$ cat config.mk
export PLATFORM = ihp-sg13g2
export DESIGN_NAME = write_receiver
export DESIGN_NICKNAME = d
export VERILOG_FILES = /design/src/rtl/write_receiver.sv
export SDC_FILE = /design/constraint.sdc
export NUM_CORES = 1
export LEC_CHECK = 0
export ABC_AREA = 1
export BUFFER_PORTS_ARGS = -buffer_cell sg13g2_buf_2
export CAP_MARGIN = 10
export CORE_MARGIN = 30
export CORE_UTILIZATION = 30
export DETAILED_ROUTE_END_ITERATION = 8
export PLACE_DENSITY = 0.58
export SYNTH_ARGS = -nofsm -noshare
export SYNTH_HDL_FRONTEND = slang
export SYNTH_SLANG_ARGS = --single-unit
$ cat constraint.sdc
create_clock -name clk -period 2.45 [get_ports clk]
set_input_delay 0 -clock clk [delete_from_list [all_inputs] [get_ports clk]]
set_output_delay 0 -clock clk [all_outputs]
set_load 0.1 [all_outputs]
$ cat src/rtl/write_receiver.sv
// rtl/write_receiver.sv - ingress packet writer: one SRAM word per data beat, chain links, enqueue/drop descriptors
module write_receiver #(
  parameter int num_of_priorities  = 8,
  parameter int address_width      = 12,
  parameter int arbiter_data_width = 64,
  parameter int max_packet_words   = 64,
  localparam int PW = (num_of_priorities > 1) ? $clog2(num_of_priorities) : 1,
  localparam int LW = $clog2(max_packet_words + 1)
) (
  input  logic                          clk,
  input  logic                          rst,
  input  logic                          wr_sop,
  input  logic                          wr_vld,
  input  logic                          wr_eop,
  input  logic [arbiter_data_width-1:0] wr_data,
  output logic                          wr_ready,
  input  logic                          address_valid,
  input  logic [address_width-1:0]      address_to_write,
  output logic                          address_request,
  output logic                          wea,
  output logic [address_width-1:0]      address_write,
  output logic [arbiter_data_width-1:0] data_write,
  output logic                          link_we,
  output logic [address_width-1:0]      link_from,
  output logic [address_width-1:0]      link_to,
  output logic                          pkt_done,
  output logic                          pkt_drop,
  output logic [PW-1:0]                 pkt_priority,
  output logic [address_width-1:0]      pkt_first_address,
  output logic [address_width-1:0]      pkt_last_address,
  output logic [LW-1:0]                 pkt_length
);

  typedef enum logic [1:0] {IDLE, DATA, DROP} state_t;

  state_t                          state_q;
  logic [PW-1:0]                   prio_q;
  logic [LW-1:0]                   len_q, len_d;
  logic [address_width-1:0]        first_q, first_d, last_q, last_d;
  logic                            accept;
  logic                            wea_q, link_we_q, done_q, drop_q;
  logic [address_width-1:0]        aw_q, lfrom_q, lto_q, dfirst_q, dlast_q;
  logic [arbiter_data_width-1:0]   dw_q;
  logic [PW-1:0]                   dprio_q;
  logic [LW-1:0]                   dlen_q;

  // A header cycle never carries a data word, so wr_sop blocks acceptance.
  always_comb begin
    accept  = rst && (state_q == DATA) && wr_vld && !wr_sop && address_valid &&
              (len_q != LW'(max_packet_words));
    len_d   = len_q + {{(LW-1){1'b0}}, accept};
    first_d = (accept && (len_q == '0)) ? address_to_write : first_q;
    last_d  = accept ? address_to_write : last_q;
  end

  assign wr_ready          = address_valid;
  assign address_request   = accept;
  assign wea               = wea_q;
  assign address_write     = aw_q;
  assign data_write        = dw_q;
  assign link_we           = link_we_q;
  assign link_from         = lfrom_q;
  assign link_to           = lto_q;
  assign pkt_done          = done_q;
  assign pkt_drop          = drop_q;
  assign pkt_priority      = dprio_q;
  assign pkt_first_address = dfirst_q;
  assign pkt_last_address  = dlast_q;
  assign pkt_length        = dlen_q;

  always_ff @(posedge clk) begin
    if (!rst) begin
      state_q   <= IDLE;
      prio_q    <= '0;
      len_q     <= '0;
      first_q   <= '0;
      last_q    <= '0;
      wea_q     <= 1'b0;
      aw_q      <= '0;
      dw_q      <= '0;
      link_we_q <= 1'b0;
      lfrom_q   <= '0;
      lto_q     <= '0;
      done_q    <= 1'b0;
      drop_q    <= 1'b0;
      dprio_q   <= '0;
      dfirst_q  <= '0;
      dlast_q   <= '0;
      dlen_q    <= '0;
    end else begin
      wea_q     <= accept;
      link_we_q <= accept && (len_q != '0);
      if (accept) begin
        aw_q <= address_to_write;
        dw_q <= wr_data;
      end
      if (accept && (len_q != '0)) begin
        lfrom_q <= last_q;
        lto_q   <= address_to_write;
      end
      len_q    <= len_d;
      first_q  <= first_d;
      last_q   <= last_d;
      done_q   <= 1'b0;
      drop_q   <= 1'b0;
      dprio_q  <= '0;
      dfirst_q <= '0;
      dlast_q  <= '0;
      dlen_q   <= '0;

      if (wr_sop) begin
        // A new header while a packet is open aborts it like a dropped packet.
        if ((state_q != IDLE) && (len_q != '0)) begin
          drop_q   <= 1'b1;
          dprio_q  <= prio_q;
          dfirst_q <= first_q;
          dlast_q  <= last_q;
          dlen_q   <= len_q;
        end
        prio_q  <= wr_data[PW-1:0];
        len_q   <= '0;
        state_q <= DATA;
      end else begin
        case (state_q)
          DATA: begin
            if (wr_eop) begin
              if (wr_vld && !accept) begin
                drop_q <= (len_q != '0);
              end else begin
                done_q <= (len_d != '0);
              end
              if (len_d != '0) begin
                dprio_q  <= prio_q;
                dfirst_q <= first_d;
                dlast_q  <= last_d;
                dlen_q   <= len_d;
              end
              state_q <= IDLE;
            end else if (wr_vld && !accept) begin
              state_q <= DROP;
            end
          end
          DROP: begin
            if (wr_eop) begin
              if (len_q != '0) begin
                drop_q   <= 1'b1;
                dprio_q  <= prio_q;
                dfirst_q <= first_q;
                dlast_q  <= last_q;
                dlen_q   <= len_q;
              end
              state_q <= IDLE;
            end
          end
          default: state_q <= IDLE;
        endcase
      end
    end
  end

endmodule

### Yosys cells after proc, flatten, opt, wreduce, memory -nomap -nowiden

Cells that the tools add are included.
W data, S select, Z words.

* input port bits: 82
* flip-flop bits (word level): 174
* word-level logic and storage cells: 90

* add/subtract/negate cells: 1
* muxes and demuxes: 42
* reductions and logical operators: 19
* bitwise gates (word level): 3
* equal/unequal tests: 7

Operator list (number)
* $mux W12: 14
* $pmux W12 S2: 2
* $mux W7: 6
* $mux W3: 6
* $pmux W7 S2: 1
* $reduce_bool A7 Y1: 2
* $logic_and A1 B1 Y1: 9
* $add A7 B1 Y7: 1
* $logic_not A7 Y1: 1
* $mux W1: 7
* $ne A7 B7 Y1 const B: 1
* $mux W2: 3
* $pmux W3 S2: 1
* $reduce_or A5 Y1: 1
* $ne A4 B3 Y1 const B: 1
* $pmux W2 S2: 1
* $reduce_and A2 Y1: 2
* $ne A3 B2 Y1 const B: 1
* $ne A3 B3 Y1 const B: 1
* $not A1 Y1: 3
* $eq A2 B1 Y1 const B: 1
* $eq A2 B2 Y1 const B: 1
* $logic_not A1 Y1: 2
* $ne A2 B2 Y1 const B: 1
* 3 further kinds: 3

### Longest topological paths before layout

Gate-level depths: netlist (run 1).

* depth in word-level cells: 12
* mapped depth: 16

### Worst setup path before layout (run 1)

OpenSTA, ideal clock, no wires.

* path kind: register to register
* start point: register state_q[1]
* end point: register dfirst_q[10] (netlist: pkt_first_address[10])
* period minus slack after synthesis: 1328 ps
* library setup time: 120 ps
* required time: 2330 ps
* arrival: 1208 ps
* path slack: 1122 ps
* stages on the path, launching flop included: 17
* path through: dfrbpq_1 inv_1 nand2_2 inv_2 nand3_1 nor2_2 nand2_1 nand2_1 nand2_1 nor2_1 nand2_1 nor2b_1 nand3_1 buf_8 buf_8 nand3_1 nand2_1

* word-level cells in the longest chain between the ends: 12
* elaborated cells on any way between the ends: 18
* those cells by class: add/sub (1); eq/ne (2); mux (6); reduce/logical (9)

RTL lines
* start: declaration: line 36 `state_t state_q;`
* start signal: assignment: line 73 `state_q <= IDLE;`
* start signal: assignment: line 122 `state_q <= DATA;`
* start signal: assignment: line 138 `state_q <= IDLE;`
* $eq A2 B1 Y1: line 49, 124
* $logic_and A1 B1 Y1 (5 in series): line 49 `accept = rst && (state_q == DATA) && wr_vld && !wr_sop && address_valid &&`
* $add A7 B1 Y7 / $logic_and A1 B1 Y1 (equally long branches): line 51, 52
* $reduce_bool A7 Y1 / $mux W12 (equally long branches): line 132, 52
* $mux W12: line 132 `if (len_d != '0) begin`
* $mux W12: line 126 `if (wr_eop) begin`
* $pmux W12 S2: line 124 `case (state_q)`
* $mux W12 (*): line 111 `if (wr_sop) begin`
* end signal: assignment: line 116 `dfirst_q <= first_q;`
* end signal: assignment: line 134 `dfirst_q <= first_d;`
* end signal: assignment: line 148 `dfirst_q <= first_q;`
* end: declaration: line 42 `logic [address_width-1:0] aw_q, lfrom_q, lto_q, dfirst_q, dlast_q;`

Mark *: on every way between the ends. The rest lies on a longest branch, timed or not.
A chain may end at the register's enable or synchronous reset.

### Final worst setup path (run 1)

* start point: input wr_vld
* end point: register dlast_q[6] (netlist: pkt_last_address[6])

* word-level cells in the longest chain between the ends: 10
* elaborated cells on any way between the ends: 11
* those cells by class: add/sub (1); mux (5); reduce/logical (5)

RTL lines
* start: declaration: line 13 `input logic wr_vld,`
* $logic_and A1 B1 Y1 (*) (4 in series): line 49
* $add A7 B1 Y7: line 51 `len_d = len_q + {{(LW-1){1'b0}}, accept};`
* $reduce_bool A7 Y1: line 132
* $mux W12 (*): line 132
* $mux W12 (*): line 126
* $pmux W12 S2 (*): line 124
* $mux W12 (*): line 111
* end signal: assignment: line 117 `dlast_q <= last_q;`
* end signal: assignment: line 135 `dlast_q <= last_d;`
* end signal: assignment: line 149 `dlast_q <= last_q;`
* end: declaration: line 42

Marks and branches as above.

==> results of run 1 <==
-- per-layer routing --
layer | part of all wire [%] | track usage [%]
Metal4 | 2.2 | 0.04101
Metal5 | 0 | 0
Metal2 | 52 | 15.32
Metal3 | 46 | 10.64
-- worst reg2reg max path, stage by stage (launching register included) --
cell,delay (ns)
dfrbpq_1,0.19
inv_1,0.04
nand2_2,0.07
nor3_2,0.22
nand2_2,0.21
inv_1,0.26
buf_1,0.18
buf_1,0.20
a21oi_1,0.10
dlygate4sd3_1,0.39
-- kinds of logic after synthesis --
| family | after synthesis | share of synthesized area, % |
|---|---|---|
| AOI/OAI and AO/OA | 240 | 16.23 |
| xor gates and xnor gates | 2 | 0.2160 |
| buffers and inverters | 163 | 7.844 |
| DFF | 174 | 63.43 |
| other | 1 | 0.05400 |
| and+or+nand+nor | 205 | 12.23 |
-- cells in the mapped netlist, types with 2 or more instances --
cell        n  area (µm²)
nor3_1     11       99.79
inv_1     111       604.2
o21ai_1   104       943.5
nand4_1     2       21.77
nor2_2      5       54.43
dfrbpq_1  174        8524
nor3_2      2       32.66
nand2_2     5       54.43
nand3_1    34       308.4
a21oi_1   134        1216
nor2_1     30       217.7
inv_2       2       14.52
a22oi_1     2       21.70
buf_1      45       326.6
buf_8       4       94.35
nand2b_1    2       18.14
nand2_1   111       805.6
-- flip-flops by register name, indices dropped and copies added, names as in the netlist --
name	count
last_q	12
len_q	7
prio_q	3
pkt_drop	1
pkt_last_address	12
address_write	12
pkt_first_address	12
pkt_priority	3
pkt_length	7
first_q	12
data_write	64
wea	1
link_we	1
link_to	12
state_q	2
pkt_done	1
link_from	12
-- what timing repair did --
action	in CTS	in global routing
endpoints found under the setup margin	0	0
endpoints found under the hold margin	149	0
hold buffers	85	0
-- per-stage QoR --
stage,instance area (µm²),utilization [%],worst slack [ns]
2_1_floorplan,14690,-,1.122
3_3_place_gp,16770,38.20,0.6261
3_5_place_dp,16770,38.20,0.5674
4_1_cts,19740,44.96,0.3534
5_1_grt,19740,44.96,0.1471
6_report,19740,44.96,0.3005
-- layout make-up --
type,instances,area share [%]
Sequential cell,174,43.18
Timing Repair Buffer,375,19.77
Multi-Input combinational cell,447,19.52
Clock buffer,49,7.619
Tie cell,174,6.396
Inverter,113,3.134
Clock inverter,14,0.3860
-- worst max path at each step --
stage	endpoint	slack (ns)	cells past startpoint
floorplan	pkt_first_address[10]	1.12	16
global placement	pkt_last_address[9]	0.63	10
detailed placement	pkt_last_address[6]	0.57	13
CTS	pkt_last_address[6]	0.35	15
global route	pkt_last_address[8]	0.15	15
finish	pkt_last_address[6]	0.30	15
-- power groups by stage --
stage / Combinational (W) / Sequential, W / Clock (W)
final: 0.000324 / 0.00388 / 0.00290
after global routing: 0.000352 / 0.00388 / 0.00309
after CTS: 0.000318 / 0.00388 / 0.00297
after detailed placement: 0.000235 / 0.00392 / 0
after global placement: 0.000234 / 0.00392 / 0
after floorplan: 0.0000960 / 0.00397 / 0
==> metrics.yaml, run 1 <==
run_status: "finished, violations left"
violations: "fanout limit"
critPathCaptureType: "register"
seq_area_frac_synth_pct: 63.43
finish.net_count: 1416
routedLengthmetal2_mm: 18.54
power_report.internal_total_w: 0.005965
required_worst_endpoint_ns: 2.70
numPlacedInstances: 1198
crit_fanout: 8
detailedPlacementHpwl_mm: 27.61
yosys_most_used_dff: "dfrbpq_1"
critical_path_cell_list: "dlygate4sd3_1 -> buf_2 -> nand2_1 -> dlygate4sd3_1 -> nor2_2 -> nand2_2 -> nor3_2 -> nand3_1 -> nand2_1 -> nand2_1 -> nor2b_1 -> nand3_1 -> buf_2 -> nand3_1 -> nand2_1"
setup.worst_path.start_class: "primary input"
crit_type: "in2reg"
layout-drive-gt1-share_pct: 21.47
finalSetupViolCount: 0
power.share.switching_pct: 16.07
fmax_mhz: 465.2
clock_tree.root_cell: "buf_8"
worstReg2RegStart: "state_q[1]"
clock_skew_ns: 0.004661
standard_cell_with_the_maximum_stage_delay_on_the_critical_path: "dlygate4sd3_1"
global_route_total_overflow: 0
report.power.total_w: 0.007109
core_area_um2: 43910
cp_data_arrival_time_ns: 2.40
worstHoldPathType: "in2reg"
mostFrequentLayoutCell: "buf_2"
cpMostUsedCell: "nand2_1"
kind_of_cell_with_the_highest_combined_delay_on_the_critical_path: "simple AND/OR/NAND/NOR gates"
syn-mean-instance-area_um2: 17.12
r2r_setup_slk_ns: 0.48
clkTransAtPathRegs_ns: 0.03
critical_path.reg2reg.endpoint: "data_write[31]"
route.metal4.wl_um: 782
grt_setup_unrepaired: "no"
port_buffers: 221
layout-area-overhead-vs-synth_pct: 46.90
cts_tree: "built"
fanout_violations: 1
post-route-min-period_ns: 2.149
vdd_ir_drop_max_uv: 4921
cts_buffers: 49
postCtsSetupBuffers: 0
first_global_vias: 7191
comb_power_share_pct: 4.6
syn-instance-count: 785
seqCellArea_um2: 8524
hold_depth: 5
drt-pass1-iter-count: 4
drt_first_iter_violations: 300
clock_sink_count: 174
ys.warnings.count: 1
layout_worst_path_cycle_share_pct: 87.73
max_slew_vio_count: 0
dieHeight_um: 271.7
multiInputGateArea_um2: 3854
drt-wirelength-per-cell_um: 26.56
routabilityCongestion: 0.5744
finish.cell_count_without_fillers: 1346
clockPowerShare_pct: 40.8
tns_ns: 0
synth.cell_area_um2: 13440
pwr_density_nw_per_um2: 360.1
count_of_instances_resized_after_the_clock_tree_is_built: 0
nFillCells: 2618
timing_hold_violations_final: 0
clock_latency_ns: 0.37
grt_pass1_wl_mm: 52.47
drc_errors: 0
power.static_leakage_nw: 1637
max_cap_viol_count: 0
die_x_um: 271.7
worst_hold_startpoint: "address_valid"
cts-htree-levels: 5
track_usage_pct: 6.385
cts_max_path_buffers: 3
worst_pin_slew_ns: 0.4253
routed_wl_mm: 35.75
io_pins: 222
antenna-diode-count: 0
pwr-share-seq_pct: 54.6
start_util_pct: 30.61
std_cell_rows: 55
route.metal3.wl_mm: 16.42
r2r_worst_path_depth: 9
via_total_after_detailed_routing: 6723
postRouteAntennaNets: 0
floorplan.tapcells: 0
fin_hold_ws_ns: 0.04361
antenna_found_initial: 0
startpoint: "wr_vld"
yosysUniqueCellTypes: 24
worst_path_largest_cell_delay_ns: 0.42
hold-path-endpoint: "first_q[11]"
floorplan.die_area_um2: 73800
worst-path-buf-inv: 4
total_switching_power_w: 0.001142
mostFrequentLayoutCells: "buf_2 (226), dfrbpq_1 (174), tiehi (174)"
synth.ff_latch_count: 174
worst_case_headroom_to_the_max_slew_limit_pct: 83.04
maximum_number_of_pins_on_one_net_before_global_route_repair: 17
avgViaCountPerCell: 4.995
Power figures use the tool's default switching activity.
==> run 2: changes to the inputs <==
--- a/config.mk
+++ b/config.mk
@@ -11,7 +11,7 @@
 export CORE_MARGIN = 30
 export CORE_UTILIZATION = 30
 export DETAILED_ROUTE_END_ITERATION = 8
-export PLACE_DENSITY = 0.58
+export PLACE_DENSITY_LB_ADDON = 0.3
 export SYNTH_ARGS = -nofsm -noshare
 export SYNTH_HDL_FRONTEND = slang
 export SYNTH_SLANG_ARGS = --single-unit
==> run 2 against run 1 <==
Global-route usage is essentially flat. Non-clock buffer count shrank 3. The run still ends with fanout limit unresolved. Via count grew 0.67%. Largest cell class unchanged.
==> metrics.yaml, run 2 (same netlist as run 1, synthesis figures left out) <==
antenna_found_initial: 0
cpMostUsedCell: "nand2_1"
via_total_after_detailed_routing: 6768
mostFrequentLayoutCell: "buf_2"
finish.net_count: 1413
grt_pass1_wl_mm: 52.95
clock_sink_count: 174
drc_errors: 0
first_global_vias: 7126
floorplan.tapcells: 0
post-route-worst-setup-slack_ns: 0.3405
critPathCaptureType: "register"
max_cap_viol_count: 0
violations: "fanout limit"
dieHeight_um: 271.7
clock_skew_ns: 0.009066
layout.core_utilization_pct: 44.83
cts_buffers: 49
layout-area-overhead-vs-synth_pct: 46.48
drt-pass1-iter-count: 4
timing_hold_violations_final: 0
clkTransAtPathRegs_ns: 0.03
critical_path_cell_list: "dlygate4sd3_1 -> buf_2 -> nand2_1 -> dlygate4sd3_1 -> nor2_2 -> nand2_2 -> nor3_2 -> nand3_1 -> nand2_1 -> nand2_1 -> nor2b_1 -> nand3_1 -> buf_1 -> nand3_1 -> nand2_1"
required_worst_endpoint_ns: 2.70
avgViaCountPerCell: 5.039
floorplan.die_area_um2: 73800
routed_wl_mm: 35.80
grt_setup_unrepaired: "no"
die_x_um: 271.7
global_route_total_overflow: 0
postRouteAntennaNets: 0
hold_depth: 4
number_of_flip_flops_in_the_largest_register: 64
worst_path_largest_cell_delay_ns: 0.44
crit_fanout: 8
worst_case_headroom_to_the_max_slew_limit_pct: 84.43
count_of_instances_resized_after_the_clock_tree_is_built: 0
postCtsSetupBuffers: 0
setup.worst_path.start_class: "primary input"
worst-path-stages: 15
antenna-diode-count: 0
layout-drive-gt1-share_pct: 21.22
power.static_leakage_nw: 1637
kind_of_cell_with_the_highest_combined_delay_on_the_critical_path: "simple AND/OR/NAND/NOR gates"
standard_cell_with_the_maximum_stage_delay_on_the_critical_path: "dlygate4sd3_1"
pwr_density_nw_per_um2: 361.1
tns_ns: 0
vdd_ir_drop_max_uv: 5796
run_status: "finished, violations left"
drt_first_iter_violations: 285
mostFrequentLayoutCells: "buf_2 (222), dfrbpq_1 (174), tiehi (174)"
detailedPlace.worstSlack_ns: 0.5909
r2r_worst_path_depth: 13
layout_worst_path_cycle_share_pct: 86.10
clock_tree.root_cell: "buf_8"
maximum_number_of_pins_on_one_net_before_global_route_repair: 17
start_util_pct: 30.61
finalSetupViolCount: 0
io_pins: 222
worst_pin_slew_ns: 0.3904
cts_max_path_buffers: 3
cts-htree-levels: 5
detailedPlacementHpwl_mm: 27.66
cts_hold_buffers: 82
track_usage_pct: 6.413
cp_data_arrival_time_ns: 2.36
routabilityCongestion: 0.5840
drt-wirelength-per-cell_um: 26.65
clock_latency_ns: 0.37
cts_tree: "built"
worstHoldPathType: "in2reg"
core_area_um2: 43910
crit_type: "in2reg"
fmax_mhz: 474.0
max_slew_vio_count: 0
post-route-min-period_ns: 2.110
port_buffers: 221
std_cell_rows: 55
worst-path-buf-inv: 4
fanout_violations: 1
## run 2: cell types whose count changed in the layout (fill, tap and decap cells not counted), sizes merged
cell         change
dlygate4sd3      -3
## run 2: where the power goes
group          internal [W]  switching [W]
sequential          0.00388     0.00000855
clock               0.00195       0.000946
combinational      0.000134       0.000188
total               0.00596        0.00114
## run 2: final timing paths
path / end / start / slack, ns
worst max-delay path: pkt_last_address[9] / wr_vld / 0.34
worst min-delay path: data_write[20] / wr_data[20] / 0.17
worst max register to register: pkt_last_address[9] / state_q[1] / 0.59
worst min register to register: pkt_priority[2] / prio_q[2] / 0.27
## run 2: final cells by class
class | instances | area, µm²
fill | 2646 | 24220
sequential | 174 | 8524
multi-input combinational | 447 | 3854
timing repair buffer | 372 | 3847
clock buffer | 49 | 1504
tie | 174 | 1263
inverter | 113 | 618.7
clock inverter | 14 | 76.20
## run 2: metal layers
metal / GRT usage, % / routed length (µm) / vias up
Metal4: 0.07031 / 567 / 2
Metal1: - / - / 3614
Metal3: 10.54 / 16280 / 101
Metal5: 0 / 9 / -
Metal2: 15.55 / 18940 / 3051
## run 2: worst register-to-register path, delay by kind of cell, from the launching register on
kind	cells	stage delay (ns)
buffers and inverters	2	0.28
and+or+nand+nor	11	1.28
DFF	1	0.19
## run 2: metrics by stage
stage,instance area (µm²),total power (W),cells,hold slack (ns)
3_5_place_dp,16770,0.004153,1198,0.1670
5_1_grt,19690,0.007320,1343,0.1427
2_1_floorplan,14690,0.004064,958,0.09950
4_1_cts,19690,0.007163,1343,0.1391
3_3_place_gp,16770,0.004152,1198,0.1636
6_report,19690,0.007109,1343,0.1684
==> run 3: changes to the inputs <==
--- a/config.mk
+++ b/config.mk
@@ -6,9 +6,9 @@
 export NUM_CORES = 1
 export LEC_CHECK = 0
 export ABC_AREA = 1
-export BUFFER_PORTS_ARGS = -buffer_cell sg13g2_buf_2
+export BUFFER_PORTS_ARGS = -buffer_cell sg13g2_buf_4
 export CAP_MARGIN = 10
-export CORE_MARGIN = 30
+export CORE_MARGIN = 25
 export CORE_UTILIZATION = 30
 export DETAILED_ROUTE_END_ITERATION = 8
 export PLACE_DENSITY_LB_ADDON = 0.3
==> run 3 against run 2 <==
The flow still finishes with violations (fanout limit). Worst setup slack got worse by 0.056 ns. Global-route usage rose by 0.34 points. Die area fell by 7.2%. Clock skew fell by 0.0025 ns. Critical path depth rose by 1. Combinational power rose by 13%. Critical path type unchanged.
==> metrics.yaml, run 3 (same netlist as run 1, synthesis figures left out) <==
layout.core_utilization_pct: 47.64
drt-pass1-iter-count: 4
vdd_ir_drop_max_uv: 6750
route.metal3.wl_mm: 16.63
floorplan.die_area_um2: 68460
detailedPlacementHpwl_mm: 27.50
first_global_vias: 7213
floorplan.tapcells: 0
power_report.internal_total_w: 0.006002
dieHeight_um: 261.7
clkTransAtPathRegs_ns: 0.03
worst_case_headroom_to_the_max_slew_limit_pct: 88.29
hold-path-endpoint: "first_q[1]"
power.static_leakage_nw: 1594
io_pins: 222
max_cap_viol_count: 0
crit_type: "in2reg"
critical_path.reg2reg.endpoint: "pkt_last_address[8]"
mostFrequentLayoutCells: "buf_4 (221), dfrbpq_1 (174), tiehi (174)"
setup.worst_path.start_class: "primary input"
antenna_found_initial: 0
layout-area-overhead-vs-synth_pct: 55.66
antenna-diode-count: 0
r2r_worst_path_depth: 14
drt_first_iter_violations: 328
worstReg2RegStart: "state_q[1]"
count_of_instances_resized_after_the_clock_tree_is_built: 0
track_usage_pct: 6.758
layout_worst_path_cycle_share_pct: 88.39
fin_hold_ws_ns: 0.04603
fmax_mhz: 461.8
route.metal4.wl_um: 543
grt_pass1_wl_mm: 52.47
place_area_um2: 17980
start_util_pct: 30.61
dr.max_layer_used: "Metal4"
routed_wl_mm: 35.20
clock_skew_ns: 0.006604
max_slew_vio_count: 0
run_status: "finished, violations left"
r2r_setup_slk_ns: 0.57
postRouteAntennaNets: 0
critPathCaptureType: "register"
die_x_um: 261.7
finalSetupViolCount: 0
via_total_after_detailed_routing: 6741
post-route-min-period_ns: 2.166
clock_sink_count: 174
timing_hold_violations_final: 0
worst_hold_startpoint: "address_valid"
routedLengthmetal2_mm: 18.02
number_of_flip_flops_in_the_largest_register: 64
port_buffers: 221
drt-wirelength-per-cell_um: 26.15
clock_tree.root_cell: "buf_8"
fanout_violations: 1
layout-drive-gt1-share_pct: 21.17
maximum_number_of_pins_on_one_net_before_global_route_repair: 17
cp_data_arrival_time_ns: 2.42
routabilityCongestion: 0.5798
crit_fanout: 8
std_cell_rows: 55
mostFrequentLayoutCell: "buf_4"
power.share.switching_pct: 15.93
avgViaCountPerCell: 5.008
required_worst_endpoint_ns: 2.70
pwr_density_nw_per_um2: 341.3
cts-htree-levels: 5
finish.net_count: 1416
stdcell_area_um2: 20920
worstHoldPathType: "in2reg"
pwr-share-seq_pct: 54.4
clock_latency_ns: 0.37
drc_errors: 0
global_route_total_overflow: 0
tns_ns: 0
worst_pin_slew_ns: 0.2935
clockPowerShare_pct: 40.5
grt_setup_unrepaired: "no"
total_switching_power_w: 0.001137
core_area_um2: 43910
hold_depth: 5
violations: "fanout limit"
cts_tree: "built"
comb_power_share_pct: 5.1
cts_buffers: 49
cts_max_path_buffers: 3
run 3: final cells by class:
class | instances | area (µm²)
multi-input cells | 447 | 3854
inverters | 113 | 618.7
tie cells | 174 | 1263
clock buffers | 49 | 1504
fillers | 2560 | 22990
flip-flops and latches | 174 | 8524
clock inverters | 14 | 76.20
repair buffers | 375 | 5080
run 3: per-layer routing:
metal | up-vias | GRT usage, %
Metal3 | 78 | 11.32
Metal4 | 0 | 0
Metal5 | - | 0
Metal1 | 3620 | -
Metal2 | 3043 | 16.18
run 3: worst max-delay path by stage:
| stage | startpoint | end | slack (ns) | depth (start not counted) |
|---|---|---|---|---|
| 2_1_floorplan | state_q[1] | pkt_first_address[10] | 1.12 | 16 |
| 3_3_place_gp | state_q[1] | pkt_last_address[9] | 0.62 | 14 |
| 3_5_place_dp | state_q[1] | pkt_last_address[8] | 0.59 | 14 |
| 4_1_cts | wr_vld | pkt_last_address[8] | 0.28 | 16 |
| 5_1_grt | wr_vld | pkt_last_address[8] | 0.08 | 16 |
| 6_report | wr_vld | pkt_last_address[8] | 0.28 | 16 |
run 3: what timing repair did:
action                    in CTS  in global routing
hold buffers                  83                  0
setup buffers                  0                  0
hold endpoints to repair     142                  0
run 3: stage by stage:
stage               std cells  power [W]  worst slack (ns)
floorplan                 958   0.004064             1.122
global placement         1200   0.004188            0.6194
detailed placement       1200   0.004190            0.5915
CTS                      1346   0.007191            0.2821
global route             1346   0.007361           0.07849
finish                   1346   0.007140            0.2844
run 3: power by group through the flow:
stage	clock [W]	sequential [W]	combinational, W
final	0.00289	0.00389	0.000364
after global routing	0.00308	0.00388	0.000393
after CTS	0.00295	0.00388	0.000358
after detailed placement	0	0.00392	0.000270
after global placement	0	0.00392	0.000269
after floorplan	0	0.00397	0.0000960
run 3: worst max-delay path, cell delays in order:
cell           delay (ns)
dlygate4sd3_1        0.36
buf_4                0.09
nand2_1              0.11
dlygate4sd3_1        0.45
nor2_2               0.07
nand2_2              0.08
nor3_2               0.13
nand3_1              0.17
nor2_2               0.09
nand3_1              0.10
nand2_2              0.07
nand3_1              0.26
buf_1                0.16
buf_1                0.17
nand3_1              0.07
nand2_1              0.05
